File: config.mk
export PLATFORM = ihp-sg13g2
export DESIGN_NAME = bank_select_core
export DESIGN_NICKNAME = d
export VERILOG_FILES = /design/src/rtl/day3_pkg.sv /design/src/rtl/digit_stack.sv /design/src/rtl/bank_select_core.sv
export SDC_FILE = /design/constraint.sdc
export NUM_CORES = 1
export LEC_CHECK = 0
export ABC_AREA = 1
export BUFFER_PORTS_ARGS = -buffer_cell sg13g2_buf_2
export CAP_MARGIN = 10
export CORE_MARGIN = 25
export CORE_UTILIZATION = 43
export DETAILED_ROUTE_END_ITERATION = 10
export PLACE_DENSITY = 0.7
export SYNTH_ARGS = -nofsm -noshare
export SYNTH_HDL_FRONTEND = slang
export SYNTH_SLANG_ARGS = --single-unit
export TNS_END_PERCENT = 100
File: constraint.sdc
create_clock -name sysclk -period 5.2 [get_ports sysclk]
set_clock_uncertainty 0.15 [all_clocks]
set_input_delay 0.52 -clock sysclk [delete_from_list [all_inputs] [get_ports sysclk]]
set_output_delay 0.52 -clock sysclk [all_outputs]
set_load 0.01 [all_outputs]
File: src/rtl/day3_pkg.sv
// Shared types and constants for the bank-select streaming core.
package day3_pkg;

    localparam int DIGIT_W         = 4;
    localparam int DEF_MAX_K       = 15;
    localparam int DEF_MAX_LEN     = 255;
    localparam int DEF_LINES_W     = 12;
    localparam int DEF_SUM_W       = 64;

    typedef enum logic [2:0] {
        ST_IDLE,
        ST_RUN,
        ST_EVAL,
        ST_CONV,
        ST_ACC,
        ST_DONE
    } state_t;

    typedef enum logic [2:0] {
        ERR_NONE,
        ERR_PICK_ZERO,
        ERR_PICK_MAX,
        ERR_PICK_LEN,
        ERR_LEN_MAX,
        ERR_LINES_ZERO,
        ERR_DIGIT
    } err_cause_t;

    // Classifies an offered configuration; ERR_NONE means it can be accepted.
    // Arguments are plain ints so that limit checks stay meaningful for any
    // port width chosen by the parameters.
    function automatic err_cause_t cfg_check(input int len, input int pick,
                                             input int lines, input int max_k,
                                             input int max_len);
        err_cause_t cause;
        cause = ERR_NONE;
        if (pick == 0)          cause = ERR_PICK_ZERO;
        else if (pick > max_k)  cause = ERR_PICK_MAX;
        else if (pick > len)    cause = ERR_PICK_LEN;
        else if (len > max_len) cause = ERR_LEN_MAX;
        else if (lines == 0)    cause = ERR_LINES_ZERO;
        return cause;
    endfunction

endpackage

File: src/rtl/digit_stack.sv
// Small LIFO of decimal digits with an extra indexed read port used while
// converting the kept digits (bottom first) into a binary value.
module digit_stack
    import day3_pkg::*;
#(
    parameter int DEPTH = DEF_MAX_K,
    localparam int DEPTH_W = $clog2(DEPTH + 1)
) (
    input  logic               clk,
    input  logic               srst,
    input  logic               i_clear,
    input  logic               i_push,
    input  logic               i_pop,
    input  logic [DIGIT_W-1:0] i_data,
    output logic [DEPTH_W-1:0] o_depth,
    output logic [DIGIT_W-1:0] o_top,
    input  logic [DEPTH_W-1:0] i_rd_idx,
    output logic [DIGIT_W-1:0] o_rd_data
);

    localparam logic [DEPTH_W-1:0] DEPTH_MAX = DEPTH_W'(DEPTH);

    logic [DIGIT_W-1:0] r_mem [DEPTH];
    logic [DEPTH_W-1:0] r_depth;
    logic [DEPTH_W-1:0] w_top_idx;

    // Depth pointer; pushing and popping in one cycle is a caller bug.
    always_ff @(posedge clk) begin
        if (srst || i_clear) begin
            r_depth <= '0;
        end else begin
            assert (!(i_push && i_pop));
            if (i_push && (r_depth < DEPTH_MAX))
                r_depth <= r_depth + DEPTH_W'(1);
            else if (i_pop && (r_depth != '0))
                r_depth <= r_depth - DEPTH_W'(1);
        end
    end

    // Entry storage; a push writes the slot just above the current top.
    always_ff @(posedge clk) begin
        if (srst) begin
            for (int i = 0; i < DEPTH; i++)
                r_mem[i] <= '0;
        end else begin
            for (int i = 0; i < DEPTH; i++)
                if (i_push && (r_depth == DEPTH_W'(i)))
                    r_mem[i] <= i_data;
        end
    end

    assign w_top_idx = r_depth - DEPTH_W'(1);
    assign o_depth   = r_depth;
    assign o_top     = (r_depth != '0) ? r_mem[w_top_idx] : '0;
    assign o_rd_data = r_mem[i_rd_idx];

endmodule

File: src/rtl/bank_select_core.sv
// Streams lines of decimal digits, keeps the largest K-digit subsequence of
// each line with a monotonic stack, converts it to binary and sums N lines.
module bank_select_core
    import day3_pkg::*;
#(
    parameter int MAX_K   = DEF_MAX_K,
    parameter int MAX_LEN = DEF_MAX_LEN,
    parameter int LINES_W = DEF_LINES_W,
    parameter int SUM_W   = DEF_SUM_W,
    localparam int PICK_W = $clog2(MAX_K + 1),
    localparam int LEN_W  = $clog2(MAX_LEN + 1)
) (
    input  logic               sysclk,
    input  logic               rst,
    input  logic               cfg_valid,
    output logic               cfg_ready,
    input  logic [LEN_W-1:0]   cfg_len,
    input  logic [PICK_W-1:0]  cfg_pick,
    input  logic [LINES_W-1:0] cfg_lines,
    input  logic               in_valid,
    output logic               in_ready,
    input  logic [DIGIT_W-1:0] in_digit,
    output logic               line_valid,
    output logic [SUM_W-1:0]   line_value,
    output logic               out_valid,
    input  logic               out_ready,
    output logic [SUM_W-1:0]   out_sum,
    output logic               err
);

    localparam int AW = LEN_W + 1;

    state_t               r_state, w_state_next;
    logic [LEN_W-1:0]     r_len, r_pos;
    logic [PICK_W-1:0]    r_pick, r_conv_idx;
    logic [LINES_W-1:0]   r_lines, r_line_cnt;
    logic [DIGIT_W-1:0]   r_hold;
    logic [SUM_W-1:0]     r_val, r_sum;
    logic                 r_err;

    err_cause_t           w_cfg_cause;
    logic                 w_cfg_ok, w_pop, w_push, w_clear, w_pos_last, w_conv_last;
    logic [LEN_W-1:0]     w_rem;
    logic [AW-1:0]        w_avail;
    logic [PICK_W-1:0]    w_depth;
    logic [DIGIT_W-1:0]   w_top, w_rd_digit;

    assign w_cfg_cause = cfg_check(int'(cfg_len), int'(cfg_pick), int'(cfg_lines),
                                   MAX_K, MAX_LEN);
    assign w_cfg_ok    = (w_cfg_cause == ERR_NONE);

    // A popped entry is only worth dropping if enough digits remain to refill
    // the stack to K: (depth-1) + remaining >= K.
    assign w_rem       = r_len - r_pos;
    assign w_avail     = AW'(w_rem) + AW'(w_depth) - AW'(1);
    assign w_pop       = (r_state == ST_EVAL) && (w_depth != '0) &&
                         (w_top < r_hold) && (w_avail >= AW'(r_pick));
    assign w_push      = (r_state == ST_EVAL) && !w_pop && (w_depth < r_pick);
    assign w_clear     = ((r_state == ST_IDLE) && cfg_valid && w_cfg_ok) ||
                         (r_state == ST_ACC);
    assign w_pos_last  = ((r_pos + LEN_W'(1)) == r_len);
    assign w_conv_last = (r_conv_idx == (r_pick - PICK_W'(1)));

    digit_stack #(.DEPTH(MAX_K)) u_stack (
        .clk       (sysclk),
        .srst      (rst),
        .i_clear   (w_clear),
        .i_push    (w_push),
        .i_pop     (w_pop),
        .i_data    (r_hold),
        .o_depth   (w_depth),
        .o_top     (w_top),
        .i_rd_idx  (r_conv_idx),
        .o_rd_data (w_rd_digit)
    );

    // State register.
    always_ff @(posedge sysclk) begin
        if (rst) r_state <= ST_IDLE;
        else     r_state <= w_state_next;
    end

    // Next-state decode.
    always_comb begin
        w_state_next = r_state;
        case (r_state)
            ST_IDLE: if (cfg_valid && w_cfg_ok) w_state_next = ST_RUN;
            ST_RUN:  if (in_valid) w_state_next = ST_EVAL;
            ST_EVAL: if (!w_pop) w_state_next = w_pos_last ? ST_CONV : ST_RUN;
            ST_CONV: if (w_conv_last) w_state_next = ST_ACC;
            ST_ACC:  w_state_next = ((r_line_cnt + LINES_W'(1)) == r_lines) ? ST_DONE : ST_RUN;
            ST_DONE: if (out_ready) w_state_next = ST_IDLE;
            default: w_state_next = ST_IDLE;
        endcase
    end

    // Output decode from state and datapath registers.
    always_comb begin
        cfg_ready  = (r_state == ST_IDLE) && !rst;
        in_ready   = (r_state == ST_RUN);
        line_valid = (r_state == ST_ACC);
        line_value = (r_state == ST_ACC) ? r_val : '0;
        out_valid  = (r_state == ST_DONE);
        out_sum    = r_sum;
        err        = r_err;
    end

    // Datapath: configuration latch, digit hold, conversion and accumulation.
    always_ff @(posedge sysclk) begin
        if (rst) begin
            r_len      <= '0;
            r_pick     <= '0;
            r_lines    <= '0;
            r_line_cnt <= '0;
            r_pos      <= '0;
            r_conv_idx <= '0;
            r_hold     <= '0;
            r_val      <= '0;
            r_sum      <= '0;
            r_err      <= 1'b0;
        end else begin
            case (r_state)
                ST_IDLE: begin
                    if (cfg_valid) begin
                        if (!w_cfg_ok) begin
                            r_err <= 1'b1;
                        end else begin
                            r_len      <= cfg_len;
                            r_pick     <= cfg_pick;
                            r_lines    <= cfg_lines;
                            r_line_cnt <= '0;
                            r_pos      <= '0;
                            r_conv_idx <= '0;
                            r_val      <= '0;
                            r_sum      <= '0;
                            r_err      <= 1'b0;
                        end
                    end
                end
                ST_RUN: begin
                    if (in_valid) begin
                        if (in_digit > 4'd9) begin
                            r_err  <= 1'b1;
                            r_hold <= '0;
                        end else begin
                            r_hold <= in_digit;
                        end
                    end
                end
                ST_EVAL: begin
                    if (!w_pop) r_pos <= r_pos + LEN_W'(1);
                end
                ST_CONV: begin
                    r_val      <= (r_val << 3) + (r_val << 1) + SUM_W'(w_rd_digit);
                    r_conv_idx <= r_conv_idx + PICK_W'(1);
                end
                ST_ACC: begin
                    r_sum      <= r_sum + r_val;
                    r_line_cnt <= r_line_cnt + LINES_W'(1);
                    r_pos      <= '0;
                    r_conv_idx <= '0;
                    r_val      <= '0;
                end
                default: ;
            endcase
        end
    end

endmodule

==> results of run 1 <==
[cell type report]
cell class                      count  area (sq um)
Fill cell                        5393         43990
Multi-Input combinational cell   2341         21220
Sequential cell                   252         12350
Inverter                          419          2355
Timing Repair Buffer              277          2310
Clock buffer                       41          1860
Tie cell                          252          1829
Clock inverter                      1         10.89
[registers in the layout, indices dropped and copies added, names as in the netlist, 8 cells and up, named ones only]
name           count
out_sum           64
u_stack.r_mem     60
r_lines           12
r_val             64
r_len              8
r_line_cnt        12
r_pos              8
[stage by stage]
stage          setup slack (ns)    util  area, sq um  hold WS [ns]
2_1_floorplan             2.060       -        39500        0.1236
3_3_place_gp              1.574  0.4663        40060        0.1436
3_5_place_dp              1.483  0.4663        40060        0.1400
4_1_cts                   1.466  0.4881        41930        0.1473
5_1_grt                   1.046  0.4881        41930        0.1712
6_report                  1.423  0.4881        41930        0.1446
[worst register-to-register path, delay by kind of cell (launching register included)]
kind                   cells  stage delay (ns)
AOI/OAI and AO/OA          3             0.42
buffers and inverters      4             0.42
DFF                        1             0.31
and+or+nand+nor           34             2.35
[metal layers]
layer | GRT usage | share of wire | vias to the layer above
Metal1 | - | - | 10870
Metal2 | 0.2161 | 0.50 | 9189
Metal3 | 0.1511 | 0.45 | 472
Metal4 | 0.003310 | 0.043 | 9
Metal5 | 0.0001691 | 0.00070 | -
[power breakdown]
part           internal, mW  switching (mW)
Sequential             2.75          0.0538
Clock                  1.15           0.633
Combinational         0.287           0.653
Total                  4.18            1.34
[synth_stat cells (19+ instances only)]
library cell,instances,share of area
o21ai_1,245,0.059
a221oi_1,20,0.0077
buf_1,149,0.029
a22oi_1,56,0.016
nand2_2,100,0.029
inv_1,407,0.059
and2_1,30,0.0072
nand2_1,547,0.11
xor2_1,89,0.034
xnor2_1,110,0.042
a21oi_1,301,0.072
a21o_1,19,0.0064
nand3_1,144,0.035
nor3_1,57,0.014
nor2_1,414,0.080
dfrbpq_1,252,0.33
nor2b_1,79,0.019
nand2b_1,72,0.017
[layout by cell type, fill, tap and decap left out, drive strengths merged, types with 6 or more instances in the layout]
cell type  netlist  routed
dfrbpq         252     252
a221oi          20      20
and2            30      30
nand2b          77      77
tiehi            1     252
a21oi          303     303
o21ai          245     245
nor4            10      10
a21o            19      19
nand3          144     144
xnor2          110     110
buf            176     318
a22oi           56      56
inv            419     420
nand2          647     647
nand4           14      14
and3             6       6
xor2            89      89
nor3            59      59
nor2b           80      80
nor2           418     418
nand3b          11      11
[logic make-up after synthesis]
kind of cell           count (synthesis)  synth area share
flip-flops                           252            0.3276
AO/OA/AOI/OAI                        643            0.1625
buffers and inverters                595            0.1090
AND/OR/NAND/NOR                     1497            0.3231
XOR/XNOR                             199           0.07666
other                                  1         0.0001926
multiplexers                           2         0.0009630
[worst paths after layout]
path / start / end / cells past startpoint
setup / recovery: register / r_val[53] / 41
hold / removal: r_lines[3] / r_lines[3] / 2
setup reg to reg: register / r_val[53] / 41
hold reg to reg: r_lines[3] / r_lines[3] / 2
==> results by group, run 1 <==
Global routing
  – Total grt overflow: 0
  – First-pass GRT wire length: 133.0 mm
  – Pin count of the biggest net entering global routing: 9
  – Initial antenna violation count: 0
  – Total track usage: 0.09108
  – Vias in the first global route: 20290

Drt
  – Iter 0 DRT Violations: 1105
  – Drt drc: 0
  – Via density: 5.732
  – Antenna viol nets, final: 0
  – DR WL Metal4: 3.694 mm
  – Post-Route WL: 85.65 mm
  – Via Count: 20540
  – DRT Pass-1 Iters: 4
  – Routed wl Metal3: 38.65 mm
  – WL Metal2: 43.25 mm
  – Drt wl/cell: 23.90 um

Setup path
  – CP Capture Type: register
  – Crit-path leading delay family: simple AND/OR/NAND/NOR gates
  – Cell mode on critical path: nand2_2
  – CP bufs+invs: 4
  – Crit Path Category: reg -> reg
  – Max incr delay on CP: 0.31 ns
  – FF-to-FF setup slack: 1.42 ns
  – Worst Path Required: 5.19 ns
  – CP max-delay cell: dfrbpq_1
  – Arrival @ worst endpoint: 3.77 ns
  – CP Max Fanout: 8
  – Startpoint Class: register

Yosys
  – #FFs+latches synth: 252
  – Yosys Warn Count: 2
  – Distinct cell type count after synthesis: 38
  – Seq/Total Area, Yosys: 0.3276
  – Cell count after synthesis: 3189
  – Ys flop type: dfrbpq_1
  – Avg Cell Area, Syn: 11.82 sq um
  – Syn Std Cell Area: 37680 sq um

Timing
  – Slew Viols, Final: 0
  – Setup TNS: 0 ns
  – Max-fanout violation count: 0
  – Final hold violations: 0
  – RSZ-0062 raised after global routing: false
  – Final Cycle Share: 0.7264
  – Worst rel slew slack: 0.8368
  – Final setup viols: 0
  – Minimum clock period: 3.777 ns
  – Fmax: 264.7 MHz
  – Worst-margin pin slew: 0.4093 ns

Flow run
  – MaxCap Viol Count: 0

Worst hold path
  – Worst hold-check path type: reg -> reg

Floorplanning
  – DIE HEIGHT: 346.0 um
  – Rows: 77
  – IO Count: 166
  – Die ar.: 119700 sq um
  – Initial Utilization: 0.4386
  – Core area: 85920 sq um
  – Die Span X: 346.0 um
  – TAP cells: 0

Layout
  – Area Overhead vs Synth: 11.28%
  – Fin nets: 3617
  – Share of cells above drive strength 1: 0.09294
  – Cell Count, Final, Fillers Out: 3583
  – Ant. Diodes: 0

CTS
  – Post-CTS Resized: 0
  – Clock Latency Late Sink: 0.27 ns
  – Clock Sink Count: 252
  – Hold Buf Count CTS: 0
  – Clock buffer depth: 3
  – Post-CTS setup buffer count: 0
  – Maximum level of the CTS H-tree: 3
  – Clock-pin slew on the worst setup and hold paths: 0.03 ns
  – CTS tree: built
  – Clock tree root buffer cell: buf_16
  – TritonCTS Buffers: 41

Pwr
  – Final Power: 5.527 mW
  – P_leak: 2883 nW
  – Pwr dens: 131.8 nW/um^2
  – VDD IR max: 4303 uV

Run status
  – Status: finished, final reports clean

Placement
  – Port Buffers: 165
  – Final RePlAce weighted congestion: 0.5347
  – Cells after DPL: 3541
  – Post-detail-place hpwl: 70.16 mm
(Power assumes the default switching activity.)
==> run 2, diff against run 1 <==
- ABC_AREA: 1 -> 0
- PLACE_DENSITY: 0.7 -> 0.72
- clock period: 5.2 -> 3.1 ns (I/O delays scaled with it)
==> run 2 against run 1 <==
  * The run now ends with negative setup slack unresolved
  * Clock power rose by 68%
  * Total power is 63% higher
  * Sequential share of layout area shrank 4.8 points
  * Worst hold slack worse by 0.069 ns
  * Non-clock buffer count up 391
  * Design area rose by 20%
  * Core utilization is 0.60 points higher
  * Setup slack got worse by 1.4 ns
  * Die area is 15% higher
  * Sequential power up 64%
  * Flip-flop and latch count is the same
  * Combinational power increased by 47%
==> results by group, run 2 <==
Floorplanning
  – TAP cells: 0 (unchanged)
  – DIE HEIGHT: 370.5 um (+7.1%)
  – IO Count: 166 (unchanged)
  – Rows: 84 (+9.1%)
  – Initial Utilization: 0.4352 (-0.003414)
  – Die ar.: 137300 sq um (+15%)
  – Die Span X: 370.5 um (+7.1%)
  – Core area: 101500 sq um (+18%)

Layout
  – Fin nets: 4168 (+15%)
  – Area Overhead vs Synth: 13.54%
  – Fill count: 6191 (+15%)
  – Most frequent cells in the layout: 471 x nand2_1, 430 x buf_1, 426 x o21ai_1
  – Register Area: 12380 sq um (+0.25%)
  – Multi-input gate area: 27890 sq um (+31%)
  – Share of cells above drive strength 1: 0.08321 (-0.009726)
  – Ant. Diodes: 0 (unchanged)
  – Commonest non-fill, non-tap cell in the layout: nand2_1

CTS
  – Clock Sink Count: 252 (unchanged)
  – Maximum level of the CTS H-tree: 3 (unchanged)
  – Clock Latency Late Sink: 0.27 ns (about the same)
  – Clock-pin slew on the worst setup and hold paths: 0.03 ns (about the same)
  – TritonCTS Buffers: 41 (unchanged)
  – Clock buffer depth: 3 (unchanged)
  – Clock tree root buffer cell: buf_16
  – CTS tree: built

Pwr
  – Power Internal: 6.921 mW (+65%)
  – Sw Share: 0.2297 (-0.01261)
  – P_leak: 3400 nW (+18%)
  – VDD IR max: 3699 uV (-14%)
  – Clk network pwr share: 0.335 (+0.012)
  – Seq pwr share: 0.512 (+0.005)
  – Pwr dens: 179.2 nW/um^2 (+36%)
  – Net switching power: 2.065 mW (+54%)
  – Gate power share: 0.154 (-0.016)
  – Final Power: 8.989 mW (+63%)

Setup path
  – Startpoint Class: register
  – Max incr delay on CP: 0.23 ns (-0.08 ns)
  – R2r worst-path depth: 22 (-46%)
  – Worst Path Required: 3.10 ns (-2.09 ns)
  – CP Capture Type: register
  – Worst R2R Start: r_val[1]
  – CP bufs+invs: 5 (+1)
  – CP max-delay cell: and4_2
  – Arrival @ worst endpoint: 3.11 ns (-0.66 ns)
  – FF-to-FF setup slack: -0.006 ns (-1.43 ns)
  – CP Max Fanout: 4 (-4)
  – Crit Path Category: reg -> reg
  – Cell Chain, Critical Path: a22oi_1 > o21ai_1 > buf_1 > a21oi_2 > a21oi_2 > a221oi_1 > buf_2 > and4_2 > o21ai_1 > buf_4 > buf_8 > a22oi_1 > a22oi_1 > nor4_2 > nor3_2 > a221oi_1 > buf_2 > nor4_2 > nor3_2 > xnor2_1 > o21ai_1 > mux2_1
  – Worst r2r dst: out_sum[63]
  – Crit-path leading delay family: compound AO/OA/AOI/OAI gates

Yosys
  – XOR/XNOR share of the synthesized area: 0.09793 (+0.02128)
  – Ys flop type: dfrbpq_1
  – Compound-Gate Fraction of Synth Area: 0.2082 (+0.04577)
  – Distinct cell type count after synthesis: 38 (unchanged)
  – Synth area leaders: dfrbpq_1 28%, o21ai_1 8.8%, nand2_1 7.8%
  – Dominant combinational cell family by area after synthesis: simple AND/OR/NAND/NOR gates
  – Seq/Total Area, Yosys: 0.2795 (-0.04811)
  – Post-synth top cells: 475 x nand2_1, 426 x o21ai_1, 356 x nor2_1
  – Avg Cell Area, Syn: 12.29 sq um (+4.0%)
  – #FFs+latches synth: 252 (unchanged)
  – Yosys Warn Count: 2 (unchanged)
  – Mux cell area share after synthesis: 0.04338 (+0.04242)
  – Synth top area share: 0.2795 (-0.04811)
  – Most numerous cell in the Yosys netlist: nand2_1
  – Simple-gate share of the synthesized area: 0.2762 (-0.04696)
  – Cell count after synthesis: 3594 (+13%)
  – Yosys top cell by area: dfrbpq_1
  – Syn Std Cell Area: 44170 sq um (+17%)

Drt
  – Iter 0 DRT Violations: 1477 (+34%)
  – DRT Pass-1 Iters: 5 (+1)
  – Antenna viol nets, final: 0 (unchanged)
  – Post-Route WL: 106.5 mm (+24%)
  – Drt wl/cell: 25.76 um (+7.8%)
  – Drt drc: 0 (unchanged)
  – Via density: 6.147 (+7.2%)
  – Via Count: 25410 (+24%)

Worst hold path
  – Hold Path Origin: cfg_lines[1]
  – WHS Path Cells: 3 (+1)
  – End of the worst hold path: r_lines[1]
  – Worst hold-check path type: in -> reg

Timing
  – Max-fanout violation count: 0 (unchanged)
  – Slew Viols, Final: 0 (unchanged)
  – Minimum clock period: 3.106 ns (-0.6716 ns)
  – Fmax: 322.0 MHz (+22%)
  – Final Cycle Share: 1.002 (+0.2754)
  – Final hold violations: 0 (unchanged)
  – Worst setup slack after layout: -0.005624 ns (-1.428 ns)
  – Worst rel slew slack: 0.8312 (-0.005561)
  – Worst-margin pin slew: 0.4232 ns (+0.01394 ns)
  – Final setup viols: 1 (+1)
  – RSZ-0062 raised after global routing: true

Global routing
  – Pin count of the biggest net entering global routing: 9 (unchanged)
  – Initial antenna violation count: 0 (unchanged)
  – First-pass GRT wire length: 162.7 mm (+22%)
  – Vias in the first global route: 24530 (+21%)
  – Total track usage: 0.09774 (+0.006662)
  – Total grt overflow: 0 (unchanged)

Run status
  – Status: finished with violations
  – Failing checks: negative setup slack

Flow run
  – MaxCap Viol Count: 0 (unchanged)

Placement
  – Final RePlAce weighted congestion: 0.5434 (+1.6%)
  – Port Buffers: 165 (unchanged)
  – Post-detail-place hpwl: 84.84 mm (+21%)
  – Post-Place Setup Slack: -0.2566 ns (-1.740 ns)
[run 2: kinds of logic after synthesis]
group	after synthesis
xor gates and xnor gates	298
buffers and inverters	561
other	1
DFF	252
and+or+nand+nor	1467
AOI/OAI and AO/OA	938
muxes	77
[run 2: stage by stage]
stage / cell area [sq um] / hold WS, ns / setup TNS, ns / util / instances
finish: 50150 / 0.07518 / -0.005624 / 0.4941 / 4134
global route: 50150 / 0.02574 / -0.9285 / 0.4941 / 4134
CTS: 49500 / 0.00003220 / -0.007155 / 0.4877 / 4094
detailed placement: 47360 / 0.1324 / -1.682 / 0.4665 / 4030
global placement: 47360 / 0.1252 / -0.9881 / 0.4665 / 4030
floorplan: 45990 / 0.1125 / 0 / - / 3845
[run 2: routing by layer]
metal	GRT usage	vias to the layer above	wire length [um]
Metal2	0.2299	11600	52720
Metal5	0	-	94
Metal3	0.1665	716	49530
Metal4	0.0002148	10	4142
Metal1	-	13090	-
[run 2: power groups by stage]
stage                     combinational [mW]  sequential, mW  clock, mW
final                                   1.38            4.60       3.01
after global routing                    1.53            4.61       3.16
after CTS                               1.37            4.60       3.04
after detailed placement                1.36            4.63          0
after global placement                  1.34            4.63          0
after floorplan                        0.978            4.58          0
[run 2: layout make-up]
type / count / share of cell area
Inverter: 140 / 0.01527
Sequential cell: 252 / 0.2468
Multi-Input combinational cell: 2780 / 0.5561
Tie cell: 252 / 0.03647
Clock inverter: 1 / 0.0002171
Timing Repair Buffer: 668 / 0.1081
Clock buffer: 41 / 0.03708
[run 2: what timing repair did]
item	CTS	global route
hold endpoints to repair	7	0
cloned	0	0
setup buffers	15	44
resized for setup	9	83
hold buffers	7	0
pin swaps	12	60
endpoints found under the setup margin	16	101
[run 2: worst reg2reg max path, stage by stage (launching register included)]
cell,delay (ns)
dfrbpq_2,0.19
a22oi_1,0.16
o21ai_1,0.15
buf_1,0.11
a21oi_2,0.07
a21oi_2,0.04
a221oi_1,0.18
buf_2,0.14
and4_2,0.23
o21ai_1,0.11
buf_4,0.10
buf_8,0.08
a22oi_1,0.16
a22oi_1,0.20
nor4_2,0.15
nor3_2,0.07
a221oi_1,0.12
buf_2,0.13
nor4_2,0.04
nor3_2,0.10
xnor2_1,0.11
o21ai_1,0.08
mux2_1,0.12
[run 2: worst max path at each step]
stage / end / cells past startpoint / from
global route: out_sum[63] / 22 / r_val[1]
finish: out_sum[63] / 22 / r_val[1]
global placement: out_sum[62] / 20 / out_sum[16]
detailed placement: out_sum[62] / 20 / out_sum[16]
CTS: out_sum[50] / 23 / r_val[17]
floorplan: r_val[62] / 21 / register
==> run 3, diff against run 2 <==
- ABC_AREA: 0 -> 1
- PLACE_DENSITY: 0.72 -> 0.73
==> run 3 against run 2 <==
  * Largest cell class unchanged
  * The flow still finishes with violations (negative setup slack)
  * Clock power shrank 1%
  * Maximum frequency shrank 12%
  * Highest routed layer unchanged
  * Setup slack got worse by 0.44 ns
  * Sequential share of layout area up 2.6 points
  * Combinational power rose by 20%
==> results by group, run 3 (synthesis gave the netlist of run 1 again) <==
CTS
  – TritonCTS Buffers: 41 (unchanged)
  – Clock-pin slew on the worst setup and hold paths: 0.03 ns (about the same)
  – Maximum level of the CTS H-tree: 3 (unchanged)
  – Clock Sink Count: 252 (unchanged)
  – CTS tree: built
  – Clock Latency Late Sink: 0.27 ns (about the same)
  – Clock tree root buffer cell: buf_16
  – Clock buffer depth: 3 (unchanged)

Pwr
  – Power Internal: 7.068 mW (+2.1%)
  – Seq pwr share: 0.503 (-0.009)
  – Clk network pwr share: 0.319 (-0.016)
  – Pwr dens: 206.3 nW/um^2 (+15%)
  – P_leak: 2711 nW (-20%)
  – Sw Share: 0.2425 (+0.01280)
  – VDD IR max: 4926 uV (+33%)
  – Net switching power: 2.264 mW (+9.6%)
  – Final Power: 9.334 mW (+3.8%)
  – Gate power share: 0.178 (+0.024)

Setup path
  – Crit-path leading delay family: simple AND/OR/NAND/NOR gates
  – CP Capture Type: register
  – Startpoint Class: register
  – CP bufs+invs: 4 (-1)
  – CP max-delay cell: dfrbpq_2
  – FF-to-FF setup slack: -0.45 ns (-0.44 ns)
  – Cell mode on critical path: nand2_2
  – Crit Path Category: reg -> reg
  – Arrival @ worst endpoint: 3.53 ns (+0.42 ns)
  – CP Max Fanout: 7 (+3)
  – Stages on worst setup path: 41 (+86%)
  – Worst Path Required: 3.08 ns (-0.02 ns)
  – R2r worst-path depth: 41 (+86%)
  – Max incr delay on CP: 0.27 ns (+0.04 ns)

Timing
  – Setup TNS: -13.67 ns (-13.67 ns)
  – Worst-margin pin slew: 0.6702 ns (+0.2469 ns)
  – Final hold violations: 0 (unchanged)
  – Slew Viols, Final: 0 (unchanged)
  – Worst setup slack after layout: -0.4453 ns (-0.4397 ns)
  – Minimum clock period: 3.545 ns (+0.4397 ns)
  – Worst rel slew slack: 0.7327 (-0.09848)
  – Fmax: 282.1 MHz (-12%)
  – Min Hold Slack: 0.08709 ns (+0.01191 ns)
  – Final Cycle Share: 1.144 (+0.1418)
  – RSZ-0062 raised after global routing: true
  – Max-fanout violation count: 0 (unchanged)
  – Final setup viols: 55 (+54)

Drt
  – Antenna viol nets, final: 0 (unchanged)
  – Drt drc: 0 (unchanged)
  – Via Count: 22330 (-12%)
  – Via density: 5.664 (-7.9%)
  – DRT Pass-1 Iters: 5 (unchanged)
  – DR WL Metal4: 4.871 mm (+18%)
  – Routed wl Metal3: 39.58 mm (-20%)
  – WL Metal2: 46.75 mm (-11%)
  – Iter 0 DRT Violations: 1203 (-19%)
  – Drt wl/cell: 23.15 um (-10%)
  – Post-Route WL: 91.30 mm (-14%)

Floorplanning
  – TAP cells: 0 (unchanged)
  – Die ar.: 119700 sq um (-13%)
  – Die Span X: 346.0 um (-6.6%)
  – Rows: 77 (-8.3%)
  – Core area: 85920 sq um (-15%)
  – Initial Utilization: 0.4386 (+0.003414)
  – IO Count: 166 (unchanged)
  – DIE HEIGHT: 346.0 um (-6.6%)

Layout
  – Most frequent cells in the layout: 478 x nand2_1, 425 x buf_1, 412 x nor2_1
  – Share of cells above drive strength 1: 0.1205 (+0.03725)
  – Final instance area: 45250 sq um (-9.8%)
  – Commonest non-fill, non-tap cell in the layout: nand2_1
  – Fin util: 0.5266 (+0.03250)
  – Ant. Diodes: 0 (unchanged)
  – Fill count: 5221 (-16%)
  – Fin nets: 3977 (-4.6%)
  – Area Overhead vs Synth: 20.07%

Placement
  – Port Buffers: 165 (unchanged)
  – Post-detail-place hpwl: 70.90 mm (-16%)
  – Final RePlAce weighted congestion: 0.5413 (-0.39%)
  – Dpl cell area: 41360 sq um (-13%)

Global routing
  – Initial antenna violation count: 0 (unchanged)
  – Total grt overflow: 0 (unchanged)
  – Vias in the first global route: 21720 (-11%)
  – Pin count of the biggest net entering global routing: 9 (unchanged)
  – First-pass GRT wire length: 142.2 mm (-13%)
  – Total track usage: 0.09721 (-0.0005291)

Run status
  – Status: finished with violations
  – Failing checks: negative setup slack

Worst hold path
  – WHS Path Cells: 3 (unchanged)
  – Worst hold-check path type: in -> reg

Flow run
  – MaxCap Viol Count: 0 (unchanged)
run 3: cell types whose count changed in the layout (fill, tap and decap cells not counted), sizes merged, moves of 52 or more:
cell / change
nor2: +58
o21ai: -181
xnor2: -92
inv: +279
nand2: +170
or2: -52
and2: -68
run 3: layout make-up:
cell class / count / area, sq um / area share
clock buffer: 41 / 1860 / 0.04110
multi-input combinational: 2341 / 21580 / 0.4770
timing repair buffer: 637 / 5251 / 0.1161
tie: 252 / 1829 / 0.04042
sequential: 252 / 12350 / 0.2730
inverter: 419 / 2357 / 0.05209
clock inverter: 1 / 10.89 / 0.0002406
run 3: layer usage:
metal   track usage  share of wire  up-vias
Metal1            -              -    11590
Metal2       0.2393           0.51    10040
Metal3       0.1538           0.43      699
Metal4     0.004495          0.053       11
Metal5            0         0.0011        -
run 3: worst paths after layout:
path / start / endpoint
setup reg to reg: register / r_val[57]
hold / removal: in_digit[0] / r_hold[0]
hold reg to reg: r_lines[3] / r_lines[3]
setup / recovery: register / r_val[57]
run 3: worst reg2reg max path, delay by kind of cell (launching register included):
kind,cells,stage delay [ns]
and+or+nand+nor,34,2.24
AOI/OAI and AO/OA,3,0.38
buffers and inverters,4,0.36
DFF,1,0.27
run 3: stage by stage:
step | setup WS (ns) | instances
global placement | -0.2168 | 3705
detailed placement | -0.3526 | 3705
finish | -0.4453 | 3943
floorplan | -0.01728 | 3440
global route | -0.7160 | 3943
CTS | -0.2122 | 3966
run 3: power by group through the flow:
stage / clock (mW) / sequential, mW / combinational [mW]
floorplan: 0 / 4.67 / 1.21
global placement: 0 / 4.73 / 1.61
detailed placement: 0 / 4.73 / 1.63
CTS: 3.00 / 4.70 / 1.64
global route: 3.12 / 4.71 / 1.87
finish: 2.97 / 4.70 / 1.66
run 3: timing repair:
item / CTS / global route
hold endpoints to repair: 1 / 0
hold buffers: 1 / 0
pin swaps: 29 / 67
endpoints found under the setup margin: 42 / 91
setup buffers: 218 / 56
gates resized for setup: 37 / 101
